$ cat src/rtl/fetch_unit.sv
// fetch_unit: instruction fetch stage with a four-state sequencer.
//
// Build option: define FETCH_CYCLE_CNT_EN to enable the saturating
// execution-cycle counter on CycleCnt. When it is undefined, CycleCnt is tied to 0.
//
// Ports:
//   Clk        in   rising-edge clock
//   Reset      in   synchronous, active-low reset
//   Start      in   launch/relaunch the program (accepted only in IDLE/HALT)
//   InstrIn    in   9-bit ROM word addressed by ProgCtr (combinational ROM)
//   Jen/Taken  in   jump request and branch condition from decode
//   Jptr       in   8-bit absolute jump target
//   stall      in   current instruction needs one extra cycle
//   Done       in   current instruction is the halt instruction
//   ProgCtr    out  ROM address
//   mach_code  out  registered instruction to decode
//   Valid      out  mach_code is live; qualifies all downstream writes
//   Halted     out  program finished
//   CycleCnt   out  execution cycle count
module fetch_unit #(
  parameter int              PC_W     = 10,
  parameter logic [PC_W-1:0] RESET_PC = '0
) (
  input  logic            Clk,
  input  logic            Reset,
  input  logic            Start,
  input  logic [8:0]      InstrIn,
  input  logic            Jen,
  input  logic [7:0]      Jptr,
  input  logic            Taken,
  input  logic            stall,
  input  logic            Done,
  output logic [PC_W-1:0] ProgCtr,
  output logic [8:0]      mach_code,
  output logic            Valid,
  output logic            Halted,
  output logic [15:0]     CycleCnt
);

  typedef enum logic [1:0] {
    S_IDLE  = 2'd0,
    S_RUN   = 2'd1,
    S_STALL = 2'd2,
    S_HALT  = 2'd3
  } state_t;

  state_t          state_q, state_d;
  logic [PC_W-1:0] pc_q, pc_d;
  logic [8:0]      mach_q, mach_d;
  logic            vld_q, vld_d;
  logic            halt_q, halt_d;

  logic [PC_W-1:0] jptr_ext;
  logic            start_ok;

  assign jptr_ext = PC_W'(Jptr);
  assign start_ok = Start && ((state_q == S_IDLE) || (state_q == S_HALT));

  // Next-state and registered-output logic. Decode inputs only matter in RUN
  // with a live instruction; the priority chain is Done > jump > stall.
  always_comb begin
    state_d = state_q;
    pc_d    = pc_q;
    mach_d  = mach_q;
    vld_d   = vld_q;
    halt_d  = halt_q;
    unique case (state_q)
      S_IDLE, S_HALT: begin
        if (Start) begin
          state_d = S_RUN;
          pc_d    = RESET_PC;
          mach_d  = '0;
          vld_d   = 1'b0;
          halt_d  = 1'b0;
        end
      end
      S_RUN: begin
        if (vld_q && Done) begin
          state_d = S_HALT;
          halt_d  = 1'b1;
          vld_d   = 1'b0;
        end else if (vld_q && Jen && Taken) begin
          // The word currently on InstrIn is the wrong path: flush it.
          pc_d   = jptr_ext;
          mach_d = '0;
          vld_d  = 1'b0;
        end else if (vld_q && stall) begin
          state_d = S_STALL;
          vld_d   = 1'b0;
        end else begin
          mach_d = InstrIn;
          vld_d  = 1'b1;
          pc_d   = pc_q + 1'b1;
        end
      end
      S_STALL: begin
        // The stall cycle itself fetches so only one bubble is produced.
        state_d = S_RUN;
        mach_d  = InstrIn;
        vld_d   = 1'b1;
        pc_d    = pc_q + 1'b1;
      end
      default: state_d = S_IDLE;
    endcase
  end

  always_ff @(posedge Clk) begin
    if (!Reset) begin
      state_q <= S_IDLE;
      pc_q    <= RESET_PC;
      mach_q  <= '0;
      vld_q   <= 1'b0;
      halt_q  <= 1'b0;
    end else begin
      state_q <= state_d;
      pc_q    <= pc_d;
      mach_q  <= mach_d;
      vld_q   <= vld_d;
      halt_q  <= halt_d;
    end
  end

  assign ProgCtr   = pc_q;
  assign mach_code = mach_q;
  assign Valid     = vld_q;
  assign Halted    = halt_q;

`ifdef FETCH_CYCLE_CNT_EN
  logic [15:0] cnt_q, cnt_d;

  // Counts every RUN/STALL cycle, saturates, freezes in IDLE/HALT.
  always_comb begin
    cnt_d = cnt_q;
    if (start_ok) begin
      cnt_d = '0;
    end else if (((state_q == S_RUN) || (state_q == S_STALL)) && (cnt_q != 16'hFFFF)) begin
      cnt_d = cnt_q + 16'd1;
    end
  end

  always_ff @(posedge Clk) begin
    if (!Reset) begin
      cnt_q <= '0;
    end else begin
      cnt_q <= cnt_d;
    end
  end

  assign CycleCnt = cnt_q;
`else
  logic unused_start_ok;
  assign unused_start_ok = start_ok;
  assign CycleCnt        = 16'd0;
`endif

endmodule

$ cat config.mk
export PLATFORM = ihp-sg13g2
export DESIGN_NAME = fetch_unit
export DESIGN_NICKNAME = d
export VERILOG_FILES = /design/src/rtl/fetch_unit.sv
export SDC_FILE = /design/constraint.sdc
export NUM_CORES = 1
export LEC_CHECK = 0
export ABC_AREA = 1
export BUFFER_PORTS_ARGS = -buffer_cell sg13g2_buf_4
export CORE_MARGIN = 20
export CORE_UTILIZATION = 40
export DETAILED_ROUTE_END_ITERATION = 16
export GPL_TIMING_DRIVEN = 0
export HOLD_SLACK_MARGIN = 0.1
export PLACE_DENSITY_LB_ADDON = 0.15
export SETUP_SLACK_MARGIN = 0.02
export SLEW_MARGIN = 20
export SYNTH_ARGS = -nofsm -noshare
export SYNTH_HDL_FRONTEND = slang
export SYNTH_SLANG_ARGS = --single-unit
$ cat constraint.sdc
create_clock -name Clk -period 1.2 [get_ports Clk]
set_input_delay 0.18 -clock Clk [delete_from_list [all_inputs] [get_ports Clk]]
set_output_delay 0.18 -clock Clk [all_outputs]
set_load 0.1 [all_outputs]
==> flow_summary.yaml, run 1 <==
outcome:
  status: "finished, final reports clean"
sta:
  worst_pin_slew_ns: 0.341
  slew_viol_final: 0
  timing.slew.headroom_pct: 86.4
  finalHoldViolations: 0
  fin_skew_ns: 0.00466
  tns_ns: 0
  rsz0062_at_grt: "true"
  fanout_violations: 0
  fin_crit_ns: 1.11
  finalSetupViolCount: 0
  fmax_mhz: 903
  fin_crit_sh_pct: 92.3
route:
  drc: 0
  totalWireLength_mm: 5.18
  metal2_length_mm: 2.74
  avgRoutedWirePerCell_um: 19.6
  vias_per_cell: 4.69
  drt_iter0_markers: 39
  metal4_length_um: 36
  dr.pass1.iters: 4
  num_vias: 1239
  drtAntennaViolNets: 0
  wl_metal3_mm: 2.40
setup_path:
  timing.rr.end: "ProgCtr[9]"
  worstRegToRegCells: 10
  r2r_setup_slack_ns: 0.09
  end_kind: "flip-flop"
  arrival_ns: 1.18
  crit_required_ns: 1.28
  worst_setup_path_start_kind: "flip-flop"
  cp-startpoint: "Valid"
  crit_type: "reg2reg"
  crit_path_max_fanout: 6
  timing.rr.start: "Valid"
clock_tree:
  cts_max_path_buffers: 2
  clkTransAtPathRegs_ns: 0.04
  cts_sinks: 23
  cts_tree: "built"
  clock_latency_ns: 0.20
  cts_buffers: 5
  root_buffer: "buf_4"
  htree_levels: 2
finish:
  area_growth_syn_to_layout_pct: 50.9
  drive_above_1_share_pct: 28.8
  n_antenna_cell: 0
  final_common_cell: "buf_4"
  fin_nets: 287
  most-common-layout-cells: "buf_4, buf_1, nor2_1, tiehi, dfrbpq_1"
  final_area_um2: 3460
worst_hold_path:
  hold_end: "ProgCtr[5]"
  min_path_type: "in2reg"
  hold_depth: 3
  min_from: "Reset"
placed_design:
  gp_congestion: 0.540
  port_buffers: 43
  place_area_um2: 3240
  hpwlAfterDp_mm: 4.18
floorplanning:
  die_y_um: 116
  start_util_pct: 42.3
  die_area_um2: 13400
  coreArea_um2: 5410
  fp-row-count: 19
  tap_cells: 0
  die_w_um: 116
  pin_count: 61
power_and_ir_drop:
  cellPowerDensity_nw_per_um2: 867
  p_leak_nw: 142
  total_power_mw: 3.00
  peakVddDrop_mv: 8.91
yosys:
  yosysWarnings: 1
  netlist_area_um2: 2290
  synth_area_per_cell_um2: 14.1
  synthCells: 162
  ys_ff_latch: 23
  ys_types: 26
  ys_seq_area_share_pct: 49.2
global_route:
  grt.overflow.total: 0
  antenna_found_initial: 0
  gr-usage-all-layers_pct: 5.61
  grt_max_degree: 9
  grt_pass1_wl_mm: 8.23
  grt_pass1_vias: 1279
flow_run:
  drv_cap: 0
cell usage after synthesis:
cell      instances  area (um2)
nor3_2            1        16.3
a21o_1            1        12.7
nand3_1           6        54.4
nor2_2            1        10.9
nor2b_1           2        18.1
tielo             1        7.26
a21oi_1          16         145
nand2_1          13        94.3
nand4_1           1        10.9
a22oi_1           5        54.2
a221oi_1          1        14.5
nor2b_2           1        12.7
nand3b_1          1        12.7
xnor2_1           1        14.5
nor3_1           10        90.7
nand2b_1          3        27.2
nor2_1           27         196
nand2b_2          1        14.5
o21ai_1          11        99.8
nand2_2           2        21.8
inv_1            12        65.3
buf_2             2        18.1
xor2_1            1        14.5
tiehi             1        7.26
buf_1            18         131
dfrbpq_1         23        1130
power breakdown:
| group | switching [mW] | internal, mW |
|---|---|---|
| clock network | 0.176 | 0.175 |
| registers | 0.0876 | 1.26 |
| logic | 0.914 | 0.389 |
| total | 1.18 | 1.82 |
cell type report:
cell class	instances	area (um2)
flip-flops and latches	23	1140
fillers	294	1950
clock inverters	1	5.44
repair buffers	57	760
tie cells	39	283
inverters	12	68.9
clock buffers	7	87.1
plain buffers	20	149
multi-input cells	105	967
through the flow:
step	std cells	hold WS, ns	util [%]	worst slack [ns]
final	264	0.159	63.9	0.0925
after global routing	264	0.149	63.9	0.0119
after CTS	258	0.149	62.0	0.0145
after detailed placement	248	0.300	59.8	-0.0943
after global placement	242	0.295	59.0	0.0185
after floorplan	199	0.277	-	-0.0841
cell families (layout without fill, tap and decap cells):
logic type / Yosys count / after routing / synth area share [%]
xor+xnor: 2 / 2 / 1.27
simple gates: 69 / 69 / 25.3
other cells: 2 / 39 / 0.633
compound gates: 34 / 34 / 14.2
buf+inv: 32 / 97 / 9.34
flops: 23 / 23 / 49.2
routing by layer:
metal	global-route usage [%]	vias to the layer above	share of wire (%)
Metal1	-	700	-
Metal5	0	-	0
Metal3	9.18	11	46
Metal4	0	0	0.70
Metal2	13.8	528	53
flip-flops by register name, summed over array words and instances, names as in the netlist:
name and count:
Halted 1, ProgCtr 10, mach_code 9, state_q 2, Valid 1
worst max-delay path by stage:
stage	endpoint	slack, ns	cells past startpoint
floorplan	ProgCtr[9]	-0.08	7
global placement	mach_code[6]	0.02	8
CTS	mach_code[8]	0.01	10
global route	ProgCtr[7]	0.01	9
detailed placement	mach_code[8]	-0.09	11
finish	ProgCtr[9]	0.09	10
worst max-delay path, cell delays in order (launching register included):
cell and delay [ns]:
dfrbpq_2 0.21, nand3_1 0.14, nand2_1 0.08, nand2_2 0.06, nand2_2 0.08, buf_1 0.09, nand2_2 0.05, nor2_2 0.09
nand2_2 0.07, nand2b_2 0.03, nor2b_2 0.09
repair_timing:
item,CTS,global route
pin swaps,1,5
setup buffers,2,6
hold buffers,0,0
setup endpoints to repair,15,18
gates resized for setup,4,14
Power figures use the tool's default switching activity.
==> run 2: changes to the inputs <==
==> constraint.sdc (replaced) <==
create_clock -name Clk -period 1.2 [get_ports Clk]
set_input_delay 0.18 -clock Clk [delete_from_list [all_inputs] [get_ports Clk]]
set_output_delay 0.18 -clock Clk [all_outputs]
set_load 0.01 [all_outputs]
==> run 2 against run 1 <==
Die area unchanged. Clock skew decreased by 0.00051 ns. Combinational power decreased by 41%. Wire length increased by 0.48%. Critical path type unchanged. Cell area unchanged. Fmax decreased by 0.98%. Total power decreased by 19%. Critical path depth increased by 1. Utilization unchanged.
==> flow_summary.yaml, run 2 (same netlist as run 1, synthesis figures left out) <==
outcome:
  status: "finished, final reports clean"
power_and_ir_drop:
  cellPowerDensity_nw_per_um2: 702
  p_leak_nw: 140
  peakVddDrop_mv: 7.36
clock_tree:
  cts-hold-fix-buffers: 0
  htree_levels: 2
  cts_sinks: 23
  clkTransAtPathRegs_ns: 0.04
  cts_tree: "built"
  root_buffer: "buf_4"
  cts_buffers: 5
  cts_max_path_buffers: 2
  clock_latency_ns: 0.19
setup_path:
  critPathBufInv: 2
  arrival_ns: 1.19
  cp_slowest_stage_delay_ns: 0.18
  slowest_stage: "dfrbpq_1"
  crit_type: "reg2reg"
  end_kind: "flip-flop"
  critPathTopFamily: "simple AND/OR/NAND/NOR gates"
  crit_required_ns: 1.27
  path_cells: "inv_1, nand2_2, nor2_2, nand2_2, nand2_2, buf_1, nand2_1, nor2_2, nand2_2, nand2b_2, nor2b_2"
  worst_setup_path_start_kind: "flip-flop"
  crit_path_max_fanout: 6
  cp_common_cell: "nand2_2"
sta:
  fin_skew_ns: 0.00415
  finalHoldViolations: 0
  timing.slew.headroom_pct: 86.4
  fin_crit_sh_pct: 93.2
  tns_ns: 0
  finalSetupViolCount: 0
  fmax_mhz: 894
  worst_pin_slew_ns: 0.341
  fanout_violations: 0
  rsz0062_at_grt: "false"
  fin_crit_ns: 1.12
  slew_viol_final: 0
route:
  drc: 0
  dr.pass1.iters: 4
  num_vias: 1239
  metal4_length_um: 72
  avgRoutedWirePerCell_um: 19.7
  wl_metal3_mm: 2.47
  vias_per_cell: 4.69
  drtAntennaViolNets: 0
  totalWireLength_mm: 5.20
  metal2_length_mm: 2.66
  top_layer: "Metal4"
  drt_iter0_markers: 58
floorplanning:
  coreArea_um2: 5410
  die_w_um: 116
  start_util_pct: 42.3
  pin_count: 61
  fp-row-count: 19
  die_y_um: 116
  die_area_um2: 13400
  tap_cells: 0
finish:
  area_growth_syn_to_layout_pct: 50.9
  drive_above_1_share_pct: 27.3
  most-common-layout-cells: "buf_4, buf_1, nor2_1, tiehi, dfrbpq_1"
  largest_register_ffs: 10
  fin_nets: 289
  final_area_um2: 3460
  final_common_cell: "buf_4"
  final.fill_count: 304
  n_antenna_cell: 0
  stdcell_count: 264
flow_run:
  drv_cap: 0
global_route:
  gr-usage-all-layers_pct: 5.32
  grt_max_degree: 9
  grt.overflow.total: 0
  grt_pass1_wl_mm: 7.78
  grt_pass1_vias: 1206
  antenna_found_initial: 0
placed_design:
  place_area_um2: 3230
  gp_congestion: 0.539
  hpwlAfterDp_mm: 4.24
  dp_cells: 248
  port_buffers: 43
worst_hold_path:
  min_path_type: "in2reg"
-- run 2: tightest hold or removal path, stage by stage --
cell and delay, ns:
buf_1 0.06, o21ai_1 0.04, a21oi_1 0.03
-- run 2: stage by stage --
| stage | setup WS, ns | util, % | hold WS, ns | power [mW] |
|---|---|---|---|---|
| floorplan | 0.0939 | - | 0.277 | 1.69 |
| global placement | -0.0347 | 58.8 | 0.293 | 1.99 |
| detailed placement | -0.110 | 59.6 | 0.299 | 2.03 |
| CTS | -0.0129 | 61.5 | 0.160 | 2.37 |
| global route | 0.00513 | 63.9 | 0.165 | 2.56 |
| finish | 0.0815 | 63.9 | 0.163 | 2.43 |
-- run 2: report_power, final --
part | internal (mW) | total (mW) | switching, mW
combinational | 0.384 | 0.765 | 0.381
clock | 0.156 | 0.320 | 0.163
sequential | 1.25 | 1.34 | 0.0877
-- run 2: metal layers --
metal	vias to the layer above	GRT usage, %
Metal1	708	-
Metal2	514	12.7
Metal3	17	9.02
Metal4	0	0
Metal5	-	0
-- run 2: cell type report --
cell class	instances	area [um2]	share of cell area, %
Tie cell	39	283	8.18
Multi-Input combinational cell	105	963	27.9
Timing Repair Buffer	59	780	22.6
Sequential cell	23	1130	32.7
Clock inverter	1	5.44	0.157
Clock buffer	5	72.6	2.10
Inverter	12	70.8	2.05
Buffer	20	151	4.35
-- run 2: worst paths after layout --
kind | start | end | slack, ns | cells past startpoint
hold / removal | Reset | ProgCtr[5] | 0.16 | 3
setup reg to reg | state_q[1] | ProgCtr[9] | 0.08 | 11
setup / recovery | state_q[1] | ProgCtr[9] | 0.08 | 11
hold reg to reg | state_q[1] | state_q[1] | 0.30 | 2
-- run 2: what timing repair did --
item	in CTS	in global routing
pin swaps	1	6
setup buffers	1	9
endpoints found under the setup margin	17	18
resized for setup	6	16
